## config.mk

```make
export PLATFORM = ihp-sg13g2
export DESIGN_NAME = cache_line_fill_flat
export DESIGN_NICKNAME = d
export VERILOG_FILES = /design/src/rtl/cache_line_fill_if.sv /design/src/rtl/cache_line_fill.sv /design/src/flat_wrapper.sv
export SDC_FILE = /design/constraint.sdc
export NUM_CORES = 2
export LEC_CHECK = 0
export BUFFER_PORTS_ARGS = -buffer_cell sg13g2_buf_2
export CELL_PAD_IN_SITES_DETAIL_PLACEMENT = 1
export CELL_PAD_IN_SITES_GLOBAL_PLACEMENT = 1
export CORE_MARGIN = 30
export CORE_UTILIZATION = 26
export CTS_CLUSTER_DIAMETER = 200
export DETAILED_ROUTE_END_ITERATION = 16
export PLACE_DENSITY = 0.54
export SLEW_MARGIN = 20
export SYNTH_ARGS = -nofsm -noshare
export SYNTH_HDL_FRONTEND = slang
export SYNTH_SLANG_ARGS = --single-unit
```

## constraint.sdc

```tcl
create_clock -name clk -period 1.9 [get_ports clk]
set_input_delay 0.475 -clock clk [delete_from_list [all_inputs] [get_ports clk]]
set_output_delay 0.475 -clock clk [all_outputs]
set_load 0.005 [all_outputs]
```

## src/rtl/cache_line_fill_if.sv

```systemverilog
// cache_line_fill_if: miss, writeback/refill memory and fill-return signals of the line-fill stage.
interface cache_line_fill_if #(
    parameter int LINE_SIZE_BYTES = 64,
    parameter int DATA_WIDTH      = 32,
    parameter int ADDRESS_WIDTH   = 32
);
    logic                         miss_valid;
    logic                         miss_ready;
    logic [ADDRESS_WIDTH-1:0]     miss_addr;
    logic                         wb_dirty;
    logic [ADDRESS_WIDTH-1:0]     wb_addr;
    logic [LINE_SIZE_BYTES*8-1:0] wb_line;
    logic                         mem_req_valid;
    logic                         mem_req_ready;
    logic                         mem_req_we;
    logic [ADDRESS_WIDTH-1:0]     mem_req_addr;
    logic [DATA_WIDTH-1:0]        mem_wdata;
    logic                         mem_rdata_valid;
    logic [DATA_WIDTH-1:0]        mem_rdata;
    logic                         fill_valid;
    logic                         fill_ready;
    logic [ADDRESS_WIDTH-1:0]     fill_addr;
    logic [LINE_SIZE_BYTES*8-1:0] fill_line;
    logic                         busy;

    modport master (
        input  miss_valid, miss_addr, wb_dirty, wb_addr, wb_line,
               mem_req_ready, mem_rdata_valid, mem_rdata, fill_ready,
        output miss_ready, mem_req_valid, mem_req_we, mem_req_addr, mem_wdata,
               fill_valid, fill_addr, fill_line, busy
    );

    modport slave (
        output miss_valid, miss_addr, wb_dirty, wb_addr, wb_line,
               mem_req_ready, mem_rdata_valid, mem_rdata, fill_ready,
        input  miss_ready, mem_req_valid, mem_req_we, mem_req_addr, mem_wdata,
               fill_valid, fill_addr, fill_line, busy
    );
endinterface

```

## src/rtl/cache_line_fill.sv

```systemverilog
// cache_line_fill: single-outstanding miss handler; optional dirty-victim writeback, line refill, fill return.
module cache_line_fill #(
    parameter int LINE_SIZE_BYTES = 64,
    parameter int DATA_WIDTH      = 32,
    parameter int ADDRESS_WIDTH   = 32,
    parameter int OFFSET_BITS     = 6
) (
    input  logic clk,
    input  logic rst,
    cache_line_fill_if.master bus
);
    localparam int BEATS = LINE_SIZE_BYTES * 8 / DATA_WIDTH;
    localparam int BW    = $clog2(BEATS);
    localparam int LW    = LINE_SIZE_BYTES * 8;
    localparam logic [ADDRESS_WIDTH-1:0] ALIGN = {{(ADDRESS_WIDTH-OFFSET_BITS){1'b1}}, {OFFSET_BITS{1'b0}}};

    typedef enum logic [2:0] {IDLE, WB, RD_REQ, RD_DATA, FILL} state_t;

    state_t                   state_q, state_d;
    logic [BW-1:0]            beat_q, beat_d;
    logic [LW-1:0]            line_q, line_d;
    logic [ADDRESS_WIDTH-1:0] miss_addr_q, miss_addr_d;
    logic [ADDRESS_WIDTH-1:0] wb_addr_q, wb_addr_d;
    logic                     last;

    assign last = beat_q == BW'(BEATS - 1);

    always_comb begin
        state_d     = state_q;
        beat_d      = beat_q;
        line_d      = line_q;
        miss_addr_d = miss_addr_q;
        wb_addr_d   = wb_addr_q;
        case (state_q)
            IDLE: if (bus.miss_valid) begin
                miss_addr_d = bus.miss_addr & ALIGN;
                wb_addr_d   = bus.wb_addr & ALIGN;
                line_d      = bus.wb_line;
                state_d     = bus.wb_dirty ? WB : RD_REQ;
            end
            WB: if (bus.mem_req_ready) begin
                beat_d  = last ? '0 : beat_q + 1'b1;
                state_d = last ? RD_REQ : WB;
            end
            RD_REQ: state_d = bus.mem_req_ready ? RD_DATA : RD_REQ;
            RD_DATA: if (bus.mem_rdata_valid) begin
                line_d[int'(beat_q)*DATA_WIDTH +: DATA_WIDTH] = bus.mem_rdata;
                beat_d  = last ? '0 : beat_q + 1'b1;
                state_d = last ? FILL : RD_DATA;
            end
            FILL: state_d = bus.fill_ready ? IDLE : FILL;
            default: state_d = IDLE;
        endcase
    end

    always_ff @(posedge clk or negedge rst) begin
        if (!rst) begin
            state_q     <= IDLE;
            beat_q      <= '0;
            line_q      <= '0;
            miss_addr_q <= '0;
            wb_addr_q   <= '0;
        end else begin
            state_q     <= state_d;
            beat_q      <= beat_d;
            line_q      <= line_d;
            miss_addr_q <= miss_addr_d;
            wb_addr_q   <= wb_addr_d;
        end
    end

    // Outputs decode straight from flops; data/address buses are zeroed outside the states that own them.
    assign bus.miss_ready    = state_q == IDLE;
    assign bus.busy          = state_q != IDLE;
    assign bus.mem_req_valid = state_q == WB || state_q == RD_REQ;
    assign bus.mem_req_we    = state_q == WB;
    assign bus.mem_req_addr  = state_q == WB ? wb_addr_q + ADDRESS_WIDTH'((DATA_WIDTH / 8) * int'(beat_q)) :
                               state_q == RD_REQ ? miss_addr_q : '0;
    assign bus.mem_wdata     = state_q == WB ? line_q[int'(beat_q)*DATA_WIDTH +: DATA_WIDTH] : '0;
    assign bus.fill_valid    = state_q == FILL;
    assign bus.fill_addr     = state_q == FILL ? miss_addr_q : '0;
    assign bus.fill_line     = state_q == FILL ? line_q : '0;
endmodule

```

## src/flat_wrapper.sv

```systemverilog
// flat-port wrapper written by rule: the top's interface ports become plain ports
module cache_line_fill_flat 
#(
    parameter int LINE_SIZE_BYTES = 64,
    parameter int DATA_WIDTH      = 32,
    parameter int ADDRESS_WIDTH   = 32,
    parameter int OFFSET_BITS     = 6
)
  (clk, rst, bus_miss_valid, bus_miss_addr, bus_wb_dirty, bus_wb_addr, bus_wb_line, bus_mem_req_ready, bus_mem_rdata_valid, bus_mem_rdata, bus_fill_ready, bus_miss_ready, bus_mem_req_valid, bus_mem_req_we, bus_mem_req_addr, bus_mem_wdata, bus_fill_valid, bus_fill_addr, bus_fill_line, bus_busy);
  cache_line_fill_if #(.LINE_SIZE_BYTES(LINE_SIZE_BYTES), .DATA_WIDTH(DATA_WIDTH), .ADDRESS_WIDTH(ADDRESS_WIDTH)) bus_i ();
  input  logic clk;
  input  logic rst;
  input wire logic [$bits(bus_i.miss_valid)-1:0] bus_miss_valid;
  input wire logic [$bits(bus_i.miss_addr)-1:0] bus_miss_addr;
  input wire logic [$bits(bus_i.wb_dirty)-1:0] bus_wb_dirty;
  input wire logic [$bits(bus_i.wb_addr)-1:0] bus_wb_addr;
  input wire logic [$bits(bus_i.wb_line)-1:0] bus_wb_line;
  input wire logic [$bits(bus_i.mem_req_ready)-1:0] bus_mem_req_ready;
  input wire logic [$bits(bus_i.mem_rdata_valid)-1:0] bus_mem_rdata_valid;
  input wire logic [$bits(bus_i.mem_rdata)-1:0] bus_mem_rdata;
  input wire logic [$bits(bus_i.fill_ready)-1:0] bus_fill_ready;
  output wire logic [$bits(bus_i.miss_ready)-1:0] bus_miss_ready;
  output wire logic [$bits(bus_i.mem_req_valid)-1:0] bus_mem_req_valid;
  output wire logic [$bits(bus_i.mem_req_we)-1:0] bus_mem_req_we;
  output wire logic [$bits(bus_i.mem_req_addr)-1:0] bus_mem_req_addr;
  output wire logic [$bits(bus_i.mem_wdata)-1:0] bus_mem_wdata;
  output wire logic [$bits(bus_i.fill_valid)-1:0] bus_fill_valid;
  output wire logic [$bits(bus_i.fill_addr)-1:0] bus_fill_addr;
  output wire logic [$bits(bus_i.fill_line)-1:0] bus_fill_line;
  output wire logic [$bits(bus_i.busy)-1:0] bus_busy;
  assign bus_i.miss_valid = bus_miss_valid;
  assign bus_i.miss_addr = bus_miss_addr;
  assign bus_i.wb_dirty = bus_wb_dirty;
  assign bus_i.wb_addr = bus_wb_addr;
  assign bus_i.wb_line = bus_wb_line;
  assign bus_i.mem_req_ready = bus_mem_req_ready;
  assign bus_i.mem_rdata_valid = bus_mem_rdata_valid;
  assign bus_i.mem_rdata = bus_mem_rdata;
  assign bus_i.fill_ready = bus_fill_ready;
  assign bus_miss_ready = bus_i.miss_ready;
  assign bus_mem_req_valid = bus_i.mem_req_valid;
  assign bus_mem_req_we = bus_i.mem_req_we;
  assign bus_mem_req_addr = bus_i.mem_req_addr;
  assign bus_mem_wdata = bus_i.mem_wdata;
  assign bus_fill_valid = bus_i.fill_valid;
  assign bus_fill_addr = bus_i.fill_addr;
  assign bus_fill_line = bus_i.fill_line;
  assign bus_busy = bus_i.busy;
  cache_line_fill #(.LINE_SIZE_BYTES(LINE_SIZE_BYTES), .DATA_WIDTH(DATA_WIDTH), .ADDRESS_WIDTH(ADDRESS_WIDTH), .OFFSET_BITS(OFFSET_BITS)) u_core (.clk(clk), .rst(rst), .bus(bus_i));
endmodule
```

==> impl.org <==
** Timing
- Number of failing setup endpoints in the final timing report :: approximately 550
- Setup repair after global routing could not meet its margin everywhere.
- Headroom to the max-slew limit came out at 85.5%.
- Max-fanout violation count :: 1
- Hold violation total from the final report :: 0
- Clock Skews :: 0.0271 ns
- After routing, the total negative slack on setup checks comes to -41.71 ns.
- On the final layout, the worst hold slack is 0.315 ns.
- Slew at the pin closest to its max-slew limit :: 0.363 ns
- Final worst slack :: -0.378 ns
- Fin. max-slew vios :: 0
- Timing would allow up to 439 MHz.
- The worst path in the final design needs a cycle of roughly 2.3 ns, including I/O delays and setup.
- Share of the cycle needed by the critical path after routing :: 120%

** Route
- In this run, the number of DRC markers left after iteration 0 of detailed routing was ~1900.
- ANT nets after route :: 0
- Metal2 routed wirelength after detailed routing :: around 140000 microns
- Summed over all layers, the routed wires come to about 310000 microns.
- For this run, the detailed router's first-pass iteration total came to 6.
- Average vias per placed instance :: 6.31
- The routed layout has 33969 vias.
- Summed over all nets, wire length on Metal3 after detailed routing comes to 165000 microns.
- DRC errors left :: 0
- After detailed routing, the Metal4 layer carries 6900 microns of wire.
- After detailed routing, the average wire length per cell comes to slightly below 60 microns.

** Global routing
- Vias in the first global route :: 36880
- Overflow left after global routing :: 0
- The initial antenna violation count is 9.
- Entering global routing, the biggest net connects 17 pins.
- GRT Resource Usage Total :: 12.2%
- The first global-routing pass estimated approximately 400000 microns of wire.

** Floorplanning
- Die boundary height :: 567 microns
- Number of well-tap cells placed :: 0
- The core region is 0.257 sq mm.
- Horizontal extent of the die :: 567 microns
- Number of top-level pins :: ~1200
- Once the floorplan was initialized, standard cells occupied a little over a quarter of the core.
- Die Outline Area :: 0.322 sq mm
- The floorplan has between 100 and 150 rows.

** Logic synthesis
- Synthesized area per cell :: 18.3 sq um
- Cells after Synth :: about 3700
- Fraction of synthesized cell area taken by the top area cell type :: between 40% and 50%
- After synthesis the netlist holds a flip-flop and latch count of approximately 570.
- Top FF cell, synth :: dfrbpq_1
- In this run the cell area of the synthesized design comes to 0.0669 sq mm.
- Sequential area share after synthesis :: 41.8%
- By area the synthesized netlist is led by dfrbpq_1 42%, mux2_1 17%, and2_1 8.4%.
- Number of different library cells in the post-synthesis netlist :: 33
- Summed over all instances, the cell type with the most area after synthesis is dfrbpq_1.
- For this run, the number of Yosys warnings is 1.

** Pwr
- In this run the static leakage power is 10800 nW.
- Power density relative to cell area :: roughly 740 mW/mm^2
- The design draws 67.2 mW.
- IR Drop Worst-Case VDD :: 0.0201 V

** Clock tree
- The later pin in the worst-skew pair is clocked with a latency of 0.38 ns.
- Clock-pin slew was measured on the worst setup and hold paths at 0.03 ns.
- TritonCTS built the clock tree.
- Clock tree sinks :: 571
- Max clock buf depth :: 3
- Root buf cell :: buf_16
- The number of clock buffers added by TritonCTS is slightly below 90.
- Buffers inserted to repair hold after CTS numbered 0.
- Maximum level of the CTS H-tree :: 4

** Finish
- Registers take 0.0280 sq mm.
- After routing the design area is between 0.09 and 0.1 sq mm.
- Measured on the finished design, the core utilization comes to 35.6%.
- Area Growth Syn to Fin :: 36.6%
- Summing all multi-input logic gate instances after layout gives 0.0325 sq mm.
- Cells with a size suffix above 1 make up 35.2% of the layout.
- Fill cells in the final layout number 17744.
- Post-layout net count :: 5994

** Outcome
- Violated checks :: fanout limit, setup timing
- Run status :: complete, but fails checks

** Hold path
- The tightest min-delay check is of the flop to flop type.

** Placed design
- After detailed placement, the total cell area comes to ~0.08 sq mm.
- The congestion estimate from routability-driven global placement came to 0.633.
- In this run the tool buffered the top-level ports with 1207 buffer cells.
- Final HPWL from detailed placement :: 272000 microns

** Run
- Max cap viols :: 0

** Setup path
- The critical path in this run is classified as flop to output pin.
- Worst EP required :: 1.42 ns
- CP Max Fanout :: 6
- Launching element type of the critical path :: flop
- STA classifies the critical path endpoint as an output pin.
- STA puts the critical path data arrival time at about 1.8 ns.
## metrics by stage
step                setup WS [ns]  cells
detailed placement         -0.248   5227
finish                     -0.378   5387
global route               -0.550   5386
global placement          -0.0412   5223
CTS                        -0.457   5374
floorplan                   0.359   3663
## placed cells by master (no fill, tap or decap), drive strengths merged, types with 65 or more instances in the layout
cell type	instances
a21o	65
a22oi	74
and2	617
buf	2142
dfrbpq	571
mux2	619
mux4	110
nand2	442
nand2b	78
o21ai	437
## power breakdown
| part | switching (mW) | internal [mW] |
|---|---|---|
| registers | 3.77 | 24.3 |
| clock network | 4.13 | 7.49 |
| logic | 13.1 | 14.4 |
| total | 21.0 | 46.2 |
## timing repair
| action | in CTS | in global routing |
|---|---|---|
| pin swaps | 53 | 28 |
| endpoints found under the setup margin | 603 | 631 |
| setup buffers | 51 | 19 |
| hold endpoints to repair | 0 | 0 |
| resized for setup | 396 | 240 |
## metal layers
metal / share of wire [%] / track usage [%]
Metal2: 45 / 25.2
Metal4: 2.2 / 0.342
Metal3: 52 / 23.1
Metal5: 0.070 / 0
## cells by family after synthesis
| kind of cell | synth area share, % |
|---|---|
| buf+inv | 9.73 |
| flops | 41.8 |
| xor+xnor | 0.0868 |
| mux | 23.1 |
| compound gates | 8.71 |
| other cells | 0.0108 |
| simple gates | 16.6 |
## state kept, by name (all words and copies together), names as in the netlist
| signal | flops |
|---|---|
| u_core.beat_q | 4 |
| u_core.line_q | 512 |
| u_core.wb_addr_q | 26 |
| u_core.miss_addr_q | 26 |
| u_core.state_q | 3 |
## critical path: stages (launching register included)
cell and delay (ns):
dfrbpq_1 0.18, buf_8 0.10, buf_16 0.08, buf_1 0.08, buf_8 0.08, mux2_1 0.14, mux4_1 0.26, nand3_1 0.22
nand3_1 0.10, buf_4 0.12, buf_8 0.07
## path summary, 6_finish.rpt
check | from | endpoint | slack, ns | cells past startpoint
max | u_core.beat_q[1] | bus_mem_wdata[12] | -0.38 | 10
min | u_core.line_q[27] | u_core.line_q[27] | 0.31 | 2
max reg2reg | u_core.state_q[1] | u_core.line_q[416] | 0.08 | 9
min reg2reg | u_core.line_q[27] | u_core.line_q[27] | 0.31 | 2
max in group asynchronous | rst | u_core.line_q[383] | 0.58 | 6
min in group asynchronous | rst | u_core.line_q[225] | 0.67 | 2
## synth_stat cells (37+ instances only)
library cell / n
a21o_1: 65
a22oi_1: 74
and2_1: 617
buf_1: 47
buf_2: 145
buf_4: 114
buf_8: 104
dfrbpq_1: 571
inv_1: 62
mux2_1: 619
mux4_1: 110
nand2_1: 419
nand2b_1: 78
nand3_1: 37
nand3b_1: 39
o21ai_1: 437
## cell type report
type,count,area share [%]
Multi-Input combinational cell,2603,35.6
Sequential cell,571,30.6
Timing Repair Buffer,2044,28.5
Clock buffer,98,4.86
Inverter,62,0.375
Tie cell,8,0.0635
Antenna cell,1,0.00596
No activity file was read; power rests on OpenSTA's default activity.
